**config.mk**
```make
export PLATFORM = asap7
export DESIGN_NAME = da2_stream
export DESIGN_NICKNAME = d
export VERILOG_FILES = /design/src/rtl/da2_stream.sv
export SDC_FILE = /design/constraint.sdc
export NUM_CORES = 1
export LEC_CHECK = 0
export ABC_CLOCK_PERIOD_IN_PS = 200
export BUFFER_PORTS_ARGS = -buffer_cell BUFx4_ASAP7_75t_R
export CORE_MARGIN = 0.75
export CORE_UTILIZATION = 53
export CORNER = BC
export CTS_CLUSTER_DIAMETER = 15
export CTS_CLUSTER_SIZE = 25
export DETAILED_ROUTE_END_ITERATION = 8
export GPL_ROUTABILITY_DRIVEN = 0
export PLACE_DENSITY = 0.84
export SYNTH_ARGS = -nofsm -noshare
export SYNTH_HDL_FRONTEND = slang
export SYNTH_SLANG_ARGS = --single-unit
```
**constraint.sdc**
```tcl
# times in ps, capacitances in fF
create_clock -name clk -period 200 [get_ports clk]
set_clock_uncertainty 15 [all_clocks]
set_input_delay 20 -clock clk [delete_from_list [all_inputs] [get_ports clk]]
set_output_delay 20 -clock clk [all_outputs]
set_load 1 [all_outputs]
```
**src/rtl/da2_stream.sv**
```systemverilog
`timescale 1ns/1ps
`default_nettype none
// ============================================================================
// Module   : da2_stream
// Purpose  : Pmod DA2 driver. Serialises one 16-bit DAC121S101 frame per
//            channel ({2'b00, mode, value}, MSB first), generates its own
//            SCLK, and supports single-shot, continuous and one-deep pending
//            frame requests.
// Ports    : clk        - system clock, rising edge
//            rst        - asynchronous reset, active low
//            value_a/b  - 12-bit channel codes (B ignored when CHANNELS=1)
//            mode_a/b   - 2-bit power-down bits per channel
//            update     - request one frame (sampled every clk)
//            continuous - while high, frames repeat back-to-back
//            busy       - high from SYNC fall through the done cycle
//            done       - one-clk pulse on the last gap cycle of a frame
//            SCLK       - serial clock, idles high
//            SYNC       - frame select, active low
//            SDATA_A/B  - serial data (SDATA_B constant 0 when CHANNELS=1)
// Revision : 1.0 - initial release
// ============================================================================
module da2_stream #(
  parameter int CLK_DIV    = 2,
  parameter int CHANNELS   = 2,
  parameter int GAP_CYCLES = 4
) (
  input  logic        clk,
  input  logic        rst,
  input  logic [11:0] value_a,
  input  logic [11:0] value_b,
  input  logic [1:0]  mode_a,
  input  logic [1:0]  mode_b,
  input  logic        update,
  input  logic        continuous,
  output logic        busy,
  output logic        done,
  output logic        SCLK,
  output logic        SYNC,
  output logic        SDATA_A,
  output logic        SDATA_B
);

  localparam logic [7:0] H_LAST   = 8'(CLK_DIV - 1);
  localparam int         GW       = (GAP_CYCLES > 1) ? $clog2(GAP_CYCLES) : 1;
  localparam logic [GW-1:0] GAP_LAST = GW'(GAP_CYCLES - 1);
  // Gap count one before the last; done is registered, so it is set here.
  localparam logic [GW-1:0] GAP_PRE  = GW'(GAP_CYCLES - 2);
  localparam bit         HAS_B    = (CHANNELS > 1);

  typedef enum logic [1:0] {
    S_IDLE  = 2'd0,
    S_SHIFT = 2'd1,
    S_GAP   = 2'd2
  } state_t;

  state_t        state_q;
  logic [7:0]    half_q;     // clk count within one SCLK half-period
  logic [4:0]    ph_q;       // SCLK half-period index 0..31 within a frame
  logic [GW-1:0] gap_q;
  logic [15:0]   sr_a_q;
  logic [15:0]   sr_b_q;
  logic          pending_q;
  logic          busy_q;
  logic          done_q;
  logic          sclk_q;
  logic          sync_q;
  logic          sda_q;
  logic          sdb_q;

  logic          start_req_d;
  logic          load_d;
  logic [15:0]   word_a_d;
  logic [15:0]   word_b_d;

  always_comb begin
    start_req_d = update | pending_q | continuous;
    // A frame starts from IDLE or straight out of the last gap cycle.
    load_d      = start_req_d &&
                  ((state_q == S_IDLE) ||
                   ((state_q == S_GAP) && (gap_q == GAP_LAST)));
    word_a_d    = {2'b00, mode_a, value_a};
    word_b_d    = HAS_B ? {2'b00, mode_b, value_b} : 16'h0000;
  end

  always_ff @(posedge clk or negedge rst) begin
    if (!rst) begin
      state_q   <= S_IDLE;
      half_q    <= 8'd0;
      ph_q      <= 5'd0;
      gap_q     <= '0;
      sr_a_q    <= 16'h0000;
      sr_b_q    <= 16'h0000;
      pending_q <= 1'b0;
      busy_q    <= 1'b0;
      done_q    <= 1'b0;
      sclk_q    <= 1'b1;
      sync_q    <= 1'b1;
      sda_q     <= 1'b0;
      sdb_q     <= 1'b0;
    end else begin
      done_q <= 1'b0;
      // busy_q also covers the done cycle, so an update there is queued.
      if (update && busy_q) begin
        pending_q <= 1'b1;
      end

      case (state_q)
        S_IDLE: begin
          busy_q <= 1'b0;
        end

        S_SHIFT: begin
          if (half_q == H_LAST) begin
            half_q <= 8'd0;
            if (ph_q == 5'd31) begin
              state_q <= S_GAP;
              sync_q  <= 1'b1;
              sclk_q  <= 1'b1;
              sda_q   <= 1'b0;
              sdb_q   <= 1'b0;
              gap_q   <= '0;
              done_q  <= (GAP_CYCLES == 1);
            end else begin
              ph_q   <= ph_q + 5'd1;
              sclk_q <= ~sclk_q;
              // Data advances on SCLK rising edges only.
              if (!sclk_q) begin
                sr_a_q <= {sr_a_q[14:0], 1'b0};
                sr_b_q <= {sr_b_q[14:0], 1'b0};
                sda_q  <= sr_a_q[14];
                sdb_q  <= sr_b_q[14];
              end
            end
          end else begin
            half_q <= half_q + 8'd1;
          end
        end

        S_GAP: begin
          if (gap_q == GAP_LAST) begin
            if (!start_req_d) begin
              state_q <= S_IDLE;
              busy_q  <= 1'b0;
            end
          end else begin
            gap_q  <= gap_q + GW'(1);
            done_q <= (gap_q == GAP_PRE);
          end
        end

        default: begin
          state_q <= S_IDLE;
          busy_q  <= 1'b0;
          sync_q  <= 1'b1;
          sclk_q  <= 1'b1;
          sda_q   <= 1'b0;
          sdb_q   <= 1'b0;
        end
      endcase

      // Frame start: inputs latched here and nowhere else.
      if (load_d) begin
        state_q   <= S_SHIFT;
        sync_q    <= 1'b0;
        sclk_q    <= 1'b1;
        busy_q    <= 1'b1;
        pending_q <= 1'b0;
        half_q    <= 8'd0;
        ph_q      <= 5'd0;
        sr_a_q    <= word_a_d;
        sr_b_q    <= word_b_d;
        sda_q     <= word_a_d[15];
        sdb_q     <= word_b_d[15];
      end
    end
  end

  assign busy    = busy_q;
  assign done    = done_q;
  assign SCLK    = sclk_q;
  assign SYNC    = sync_q;
  assign SDATA_A = sda_q;
  assign SDATA_B = sdb_q;

endmodule
`default_nettype wire
```
==> results of run 1 <==
==> metrics by stage <==
stage / setup WS [ps] / std cells / instance area, sq um
finish: -2.60 / 536 / 59.3
global route: -5.92 / 536 / 59.3
CTS: 0.404 / 523 / 58.2
detailed placement: -11.3 / 451 / 52.5
global placement: -7.85 / 451 / 52.5
floorplan: -5.45 / 337 / 45.9
==> worst paths after layout <==
check                      depth (start not counted)                     end  slack (ps)              startpoint
min in group asynchronous                          5        SYNC$_DFFE_PN1P_           1                     rst
max                                                5  sr_a_q[14]$_DFFE_PN0P_          -3     ph_q[3]$_DFFE_PN0P_
max reg2reg                                        5  sr_a_q[14]$_DFFE_PN0P_          -3     ph_q[3]$_DFFE_PN0P_
min reg2reg                                        1     SDATA_A$_DFFE_PN0P_          23  sr_a_q[14]$_DFFE_PN0P_
min                                                5   sr_a_q[6]$_DFFE_PN0P_         0.3              value_a[6]
max in group asynchronous                          5   sr_a_q[0]$_DFFE_PN0P_          92                     rst
==> metal layers <==
metal	share of wire (%)	global-route usage, %
M2	34	23.2
M3	53	22.6
M4	10	2.01
M5	2.9	2.59
M6	0	0
M7	0	0
==> worst min-delay path, delay by kind of cell <==
family                 cells  cell delay (ps)
AO/OA/AOI/OAI              1               12
buffers and inverters      4               45
==> sequential cells by signal, indices dropped and copies added, names as in the netlist, 2 cells and up <==
signal,count
gap_q,2
half_q,8
ph_q,5
sr_a_q,15
sr_b_q,15
state_q,2
==> synth_stat cells (3+ instances only) <==
cell	count	area share (%)
AO21x1	8	1.6
OR4x1	3	0.70
OAI22x1	3	1.0
AND5x1	10	2.7
BUFx6f	5	1.7
OR3x1	6	1.2
AND2x2	33	6.6
INVx1	46	4.6
OA211x2	8	2.1
BUFx2	6	1.0
BUFx4f	4	1.1
AOI221x1	10	4.7
OA21x2	3	0.70
OAI21x1	4	1.1
AND4x1	5	1.2
AND3x1	10	2.0
NAND2x1	10	2.0
DFFASRHQNx1	54	47
OR2x2	7	1.4
BUFx3	4	0.80
AO221x1	6	2.0
OR5x1	7	1.9
AO221x2	10	3.7
==> kinds of logic after synthesis <==
kind of cell	Yosys count	share of synthesized area [%]
xor+xnor	3	1.10
compound gates	61	19.8
simple gates	98	22.5
buf+inv	67	9.47
other cells	1	0.100
flops	54	47.0
==> cells in the final DEF, fill, tap and decap left out, types with 3 or more instances in the layout <==
cell type and n:
TIEHIx1 54, AND2x2 33, AO21x1 8, OR4x1 3, OAI22x1 3, BUFx4 37
OR3x1 6, INVx1 45, OA211x2 8, DFFASRHQNx1 54, OA21x2 3, AOI221x1 10
NAND2x1 10, AND4x1 5, AO221x2 10, AND3x1 10, OAI21x1 4, BUFx2 64
AND5x1 11, BUFx6f 6, OR2x2 7, BUFx3 40, AO221x1 6, OR5x1 7
==> timing repair <==
item / in CTS / in global routing
cloned: 1 / 1
endpoints found under the hold margin: 81 / 9
endpoints found under the setup margin: 32 / 33
hold buffers: 50 / 9
pin swaps: 13 / 11
setup buffers: 13 / 3
gates resized for setup: 2 / 3
==> layout make-up <==
| type | instances | area share, % |
|---|---|---|
| tap | 66 | 3.24 |
| clock inverter | 3 | 0.418 |
| clock buffer | 5 | 0.614 |
| multi-input combinational | 164 | 32.6 |
| sequential | 54 | 34.5 |
| tie | 54 | 3.98 |
| timing repair buffer | 142 | 21.0 |
| inverter | 48 | 3.64 |
==> report_power, final <==
part | internal (mW) | switching, mW | leakage (nW)
Sequential | 0.253 | 0.00222 | 5.76
Combinational | 0.0425 | 0.0318 | 29.7
Clock | 0.0449 | 0.138 | 0.397
==> summary.txt, run 1 <==
CTS
  – Worst-Skew Late Latency: about 44 ps
  – CTS root buffer: BUFx2
  – CTS tree: built
  – Reg clk slew, reported paths: 37 ps
  – CTS Buffer Depth: 2
  – H-Tree Depth: 2
  – Clock sink count: 54
  – CTS Buf Count: 5

Floorplanning
  – Die X: 10.6 microns
  – Site row count: 33
  – Core area: about 80 sq um
  – Die Y: 10.6 microns
  – I/O pins: 38
  – Initial core utilization: between 50% and 60%
  – Total Die Area: 112 sq um

Power and ir drop
  – P per Cell Area: between 8000 and 9000 mW/mm^2
  – Standby leakage power: about 36 nW
  – Power Total: 512 uW
  – Worst vdd ir: 0.00300 V

Global route
  – First-pass GRT wire length: 1500 microns
  – Vias in the first global route: 3,364
  – Largest net degree at the start of global routing: 53
  – Total global routing overflow: 0
  – GRT Util Overall: 10.4%

Routing
  – M3 wire length: 494 microns
  – Drt drc: 0
  – DR WL M4: 94 microns
  – Pre-Repair DR Iteration Count: 4
  – First-iteration detailed-routing DRC count: ~110
  – Wire per inst: 1.75 microns
  – Wire length on M2: 323 microns
  – Total wire length: roughly 940 microns
  – Routed Antenna Nets: 0
  – Total number of vias: 3,553
  – Vias/cell: 6.63

Synth
  – Synthesized cell area: 43.6 sq um
  – Post-synthesis cell count: between 200 and 300
  – Seq cells post-synth: 54
  – Sequential element share of the synthesized area: 47.0%
  – Syn_area_per_cell: roughly 0.15 sq um
  – Yosys Warn Count: 1
  – Post-synth ARST share: 100%
  – Top_reg_cell synth: DFFASRHQNx1
  – Unique masters post-synth: 40

Status
  – Failing checks: setup timing
  – Status: complete, but fails checks

Setup path
  – Startpoint types: flip-flop
  – Worst Path Arrival: roughly 220 ps
  – Slowest CP cell: DFFASRHQNx1
  – Req. time, crit path: roughly 220 ps
  – Critical path buffers and inverters: 1
  – Kind of critical path: reg -> reg
  – Slowest cell delay on critical path: roughly 49 ps
  – Critical path cell sequence: OR5x1 > AND3x2 > BUFx3 > NAND2x1 > OA211x2
  – Worst Setup End Kind: flip-flop
  – Cell family with most CP delay: simple AND/OR/NAND/NOR gates
  – Largest fanout on the critical path: 6

Timing
  – Fin. Hold Viols: 0
  – Total negative setup slack: -13.9 ps
  – Relative slew slack: a little under half
  – Worst Hold Margin: ~0.35 ps
  – Endpoints failing setup: 9
  – Slew @ Worst Pin: 171 ps
  – Min Tclk post-route: 203 ps
  – Slew Limit Fails: 0
  – RSZ-0062 raised after global routing: true
  – Worst setup margin: -2.60 ps
  – Highest clock rate: 4.94 GHz
  – Final Cycle Share: 101%

Cells and area
  – Area Growth Syn to Fin: 36.1%
  – Ant diodes: 0
  – Fin util: 73.8%
  – Fillers: 405
  – Sequential cell area: 20.5 sq um
  – Area of the multi-input gates: 19.3 sq um
  – Nets: 501
  – Share of cells above drive strength 1: 48.3%

Run
  – Max-Cap Viols: 0

Placement
  – Detail Placement HPWL: ~600 microns
  – IO buf count: 37

Min path
  – Worst hold path class: in -> reg
No activity file was read; power rests on OpenSTA's default activity.
==> run 2, diff against run 1 <==
Settings changed: ABC_CLOCK_PERIOD_IN_PS 200 to 180, CELL_PAD_IN_SITES_DETAIL_PLACEMENT set to 1, CELL_PAD_IN_SITES_GLOBAL_PLACEMENT set to 1, CORE_UTILIZATION 53 to 43, PLACE_DENSITY 0.84 to 0.83, SKIP_CTS_REPAIR_TIMING set to 1.
Clock period 200 ps to 180 ps, I/O delays scaled along.
==> run 2 against run 1 <==
Compared with the run above:
- the flow still finishes with violations (setup timing)
- wire length rose by 15%
- fmax fell by 3.9%
- sequential power rose by 11%
- sequential cell count did not move
- final area rose by 5.4%
- via count rose by 4.6%
- sequential share of layout area fell by 1.8 points
- total power rose by 17%
- worst setup slack got worse by 28 ps
- non-clock buffer count rose by 24
- worst hold slack improved by 3.1 ps
- first-iteration DRC count rose by 14%
- critical path type unchanged
- largest cell class unchanged
==> summary.txt, run 2 (synthesis results as in run 1) <==
Setup path
  – Critical path cell sequence: BUFx3 > NAND2x1 > OR5x1 > BUFx3 > OR5x1 > OA211x2
  – Worst Setup End Kind: flip-flop
  – Slowest CP cell: DFFASRHQNx1
  – Worst Path Arrival: 238 ps (+20 ps)
  – Reg2reg start: half_q[3]$_DFFE_PN0P_
  – Slowest cell delay on critical path: 49 ps (about the same)
  – Worst setup path start: half_q[3]$_DFFE_PN0P_
  – Kind of critical path: reg -> reg
  – Req. time, crit path: 208 ps (-9 ps)
  – Critical path buffers and inverters: 2 (+1)
  – Startpoint types: flip-flop
  – Cell family with most CP delay: simple AND/OR/NAND/NOR gates
  – Largest fanout on the critical path: 5 (-1)

Floorplanning
  – Core area: 100 sq um (+25%)
  – Die Y: 11.6 microns (+9.5%)
  – Die X: 11.6 microns (+9.5%)
  – Total Die Area: 134 sq um (+20%)
  – I/O pins: 38 (unchanged)
  – Initial core utilization: 43.4% (-11 points)
  – Site row count: 37 (+12%)

Routing
  – Vias/cell: 6.56 (-0.98%)
  – Routed Antenna Nets: 0 (unchanged)
  – Pre-Repair DR Iteration Count: 6 (+2)
  – Drt drc: 0 (unchanged)
  – Total wire length: 1080 microns (+15%)
  – First-iteration detailed-routing DRC count: 120 (+14%)
  – Wire per inst: 1.92 microns (+9.3%)
  – Total number of vias: 3,715 (+4.6%)

Placement
  – Detail Placement HPWL: 672 microns (+12%)
  – IO buf count: 37 (unchanged)
  – Dpl ws: -22.6 ps (-11.4 ps)

Timing
  – Min Tclk post-route: 211 ps (+8.26 ps)
  – Final Cycle Share: 117% (+16 points)
  – Total negative setup slack: -1003 ps (-989 ps)
  – Highest clock rate: 4.74 GHz (-3.9%)
  – Slew @ Worst Pin: 110 ps (-60.8 ps)
  – Relative slew slack: 65.5% (+19 points)
  – Worst Hold Margin: 3.42 ps (+3.07 ps)
  – Worst setup margin: -30.9 ps (-28.3 ps)
  – Slew Limit Fails: 0 (unchanged)
  – Fin. Hold Viols: 0 (unchanged)
  – RSZ-0062 raised after global routing: true
  – Endpoints failing setup: 52 (+43)

Cells and area
  – Ant diodes: 0 (unchanged)
  – Fillers: 741 (+83%)
  – Commonest non-fill, non-tap cell in the layout: BUFx2
  – Share of cells above drive strength 1: 52.2% (+3.9 points)
  – Nets: 523 (+4.4%)
  – Fin util: 62.3% (-12 points)
  – Regs by FF count: sr_a_q: 15 flops, sr_b_q: 15 flops, half_q: 8 flops
  – Area Growth Syn to Fin: 43.5%
  – Commonest cells after routing, fill and taps aside: BUFx2 (77), DFFASRHQNx1 (54), TIEHIx1 (54), INVx1 (44), BUFx3 (42)

CTS
  – CTS root buffer: BUFx2
  – Reg clk slew, reported paths: 42 ps (+5 ps)
  – CTS Buffer Depth: 2 (unchanged)
  – H-Tree Depth: 2 (unchanged)
  – CTS Buf Count: 5 (unchanged)
  – Worst-Skew Late Latency: 47 ps (+2 ps)
  – Clock sink count: 54 (unchanged)
  – CTS tree: built

Global route
  – Vias in the first global route: 3,164 (-5.9%)
  – GRT Util Overall: 8.30% (-2.1 points)
  – Largest net degree at the start of global routing: 30 (-43%)
  – First-pass GRT wire length: 1470 microns (-2.1%)
  – Total global routing overflow: 0 (unchanged)

Status
  – Failing checks: setup timing
  – Status: complete, but fails checks

Power and ir drop
  – Worst vdd ir: 0.00350 V (+17%)
  – Standby leakage power: 39.2 nW (+9.1%)
  – P per Cell Area: 9620 mW/mm^2 (+11%)

Min path
  – Hold Crit Start: continuous
  – Worst hold path class: in -> reg

Run
  – Max-Cap Viols: 0 (unchanged)
==> run 2: cell count changes in the layout (fill, tap and decap cells not counted), moves of 2 or more <==
cell and delta:
BUFx4f +3, BUFx6f +6, INVx5 +2, AND5x1 -2, BUFx2 +13, BUFx3 +2, INVx3 -2
==> run 2: final cells by class <==
cell class                 count  area [sq um]  area share [%]
sequential                    54          20.5            32.7
multi-input combinational    162          19.4            31.1
timing repair buffer         166          15.0            23.9
tie                           54          2.36            3.78
inverter                      48          2.22            3.54
tap                           74          2.16            3.45
clock inverter                 3         0.554           0.886
clock buffer                   5         0.365           0.583
==> run 2: layer usage <==
| metal | vias up | GRT usage (%) | wire length (microns) |
|---|---|---|---|
| M3 | 225 | 18.9 | 619 |
| M7 | - | 0 | 0 |
| M2 | 2093 | 18.0 | 368 |
| M1 | 1367 | - | - |
| M4 | 30 | 1.58 | 74 |
| M5 | 0 | 1.64 | 21 |
| M6 | 0 | 0 | 0 |
==> run 2: tightest hold or removal path, delay by kind of cell <==
family | cells | cell delay [ps]
simple gates | 1 | 9
buf+inv | 2 | 31
compound gates | 2 | 20
==> run 2: final timing paths <==
path | cells after the start | slack (ps) | end
max | 6 | -31 | sr_b_q[9]$_DFFE_PN0P_
min | 5 | 3 | SYNC$_DFFE_PN1P_
max reg2reg | 6 | -31 | sr_b_q[9]$_DFFE_PN0P_
min reg2reg | 1 | 25 | SYNC$_DFFE_PN1P_
max in group asynchronous | 5 | 79 | SCLK$_DFFE_PN1P_
min in group asynchronous | 6 | 9 | sr_a_q[6]$_DFFE_PN0P_
==> run 2: stage by stage <==
step	std cells	area, sq um	power (mW)
CTS	479	55.0	0.567
floorplan	337	46.2	0.310
finish	566	62.5	0.602
detailed placement	471	54.0	0.348
global route	566	62.5	0.619
global placement	471	54.0	0.347
==> run 2: power by group <==
part           internal, mW  switching [mW]
registers             0.281         0.00239
logic                0.0529          0.0380
clock network        0.0578           0.169
total                 0.392           0.210
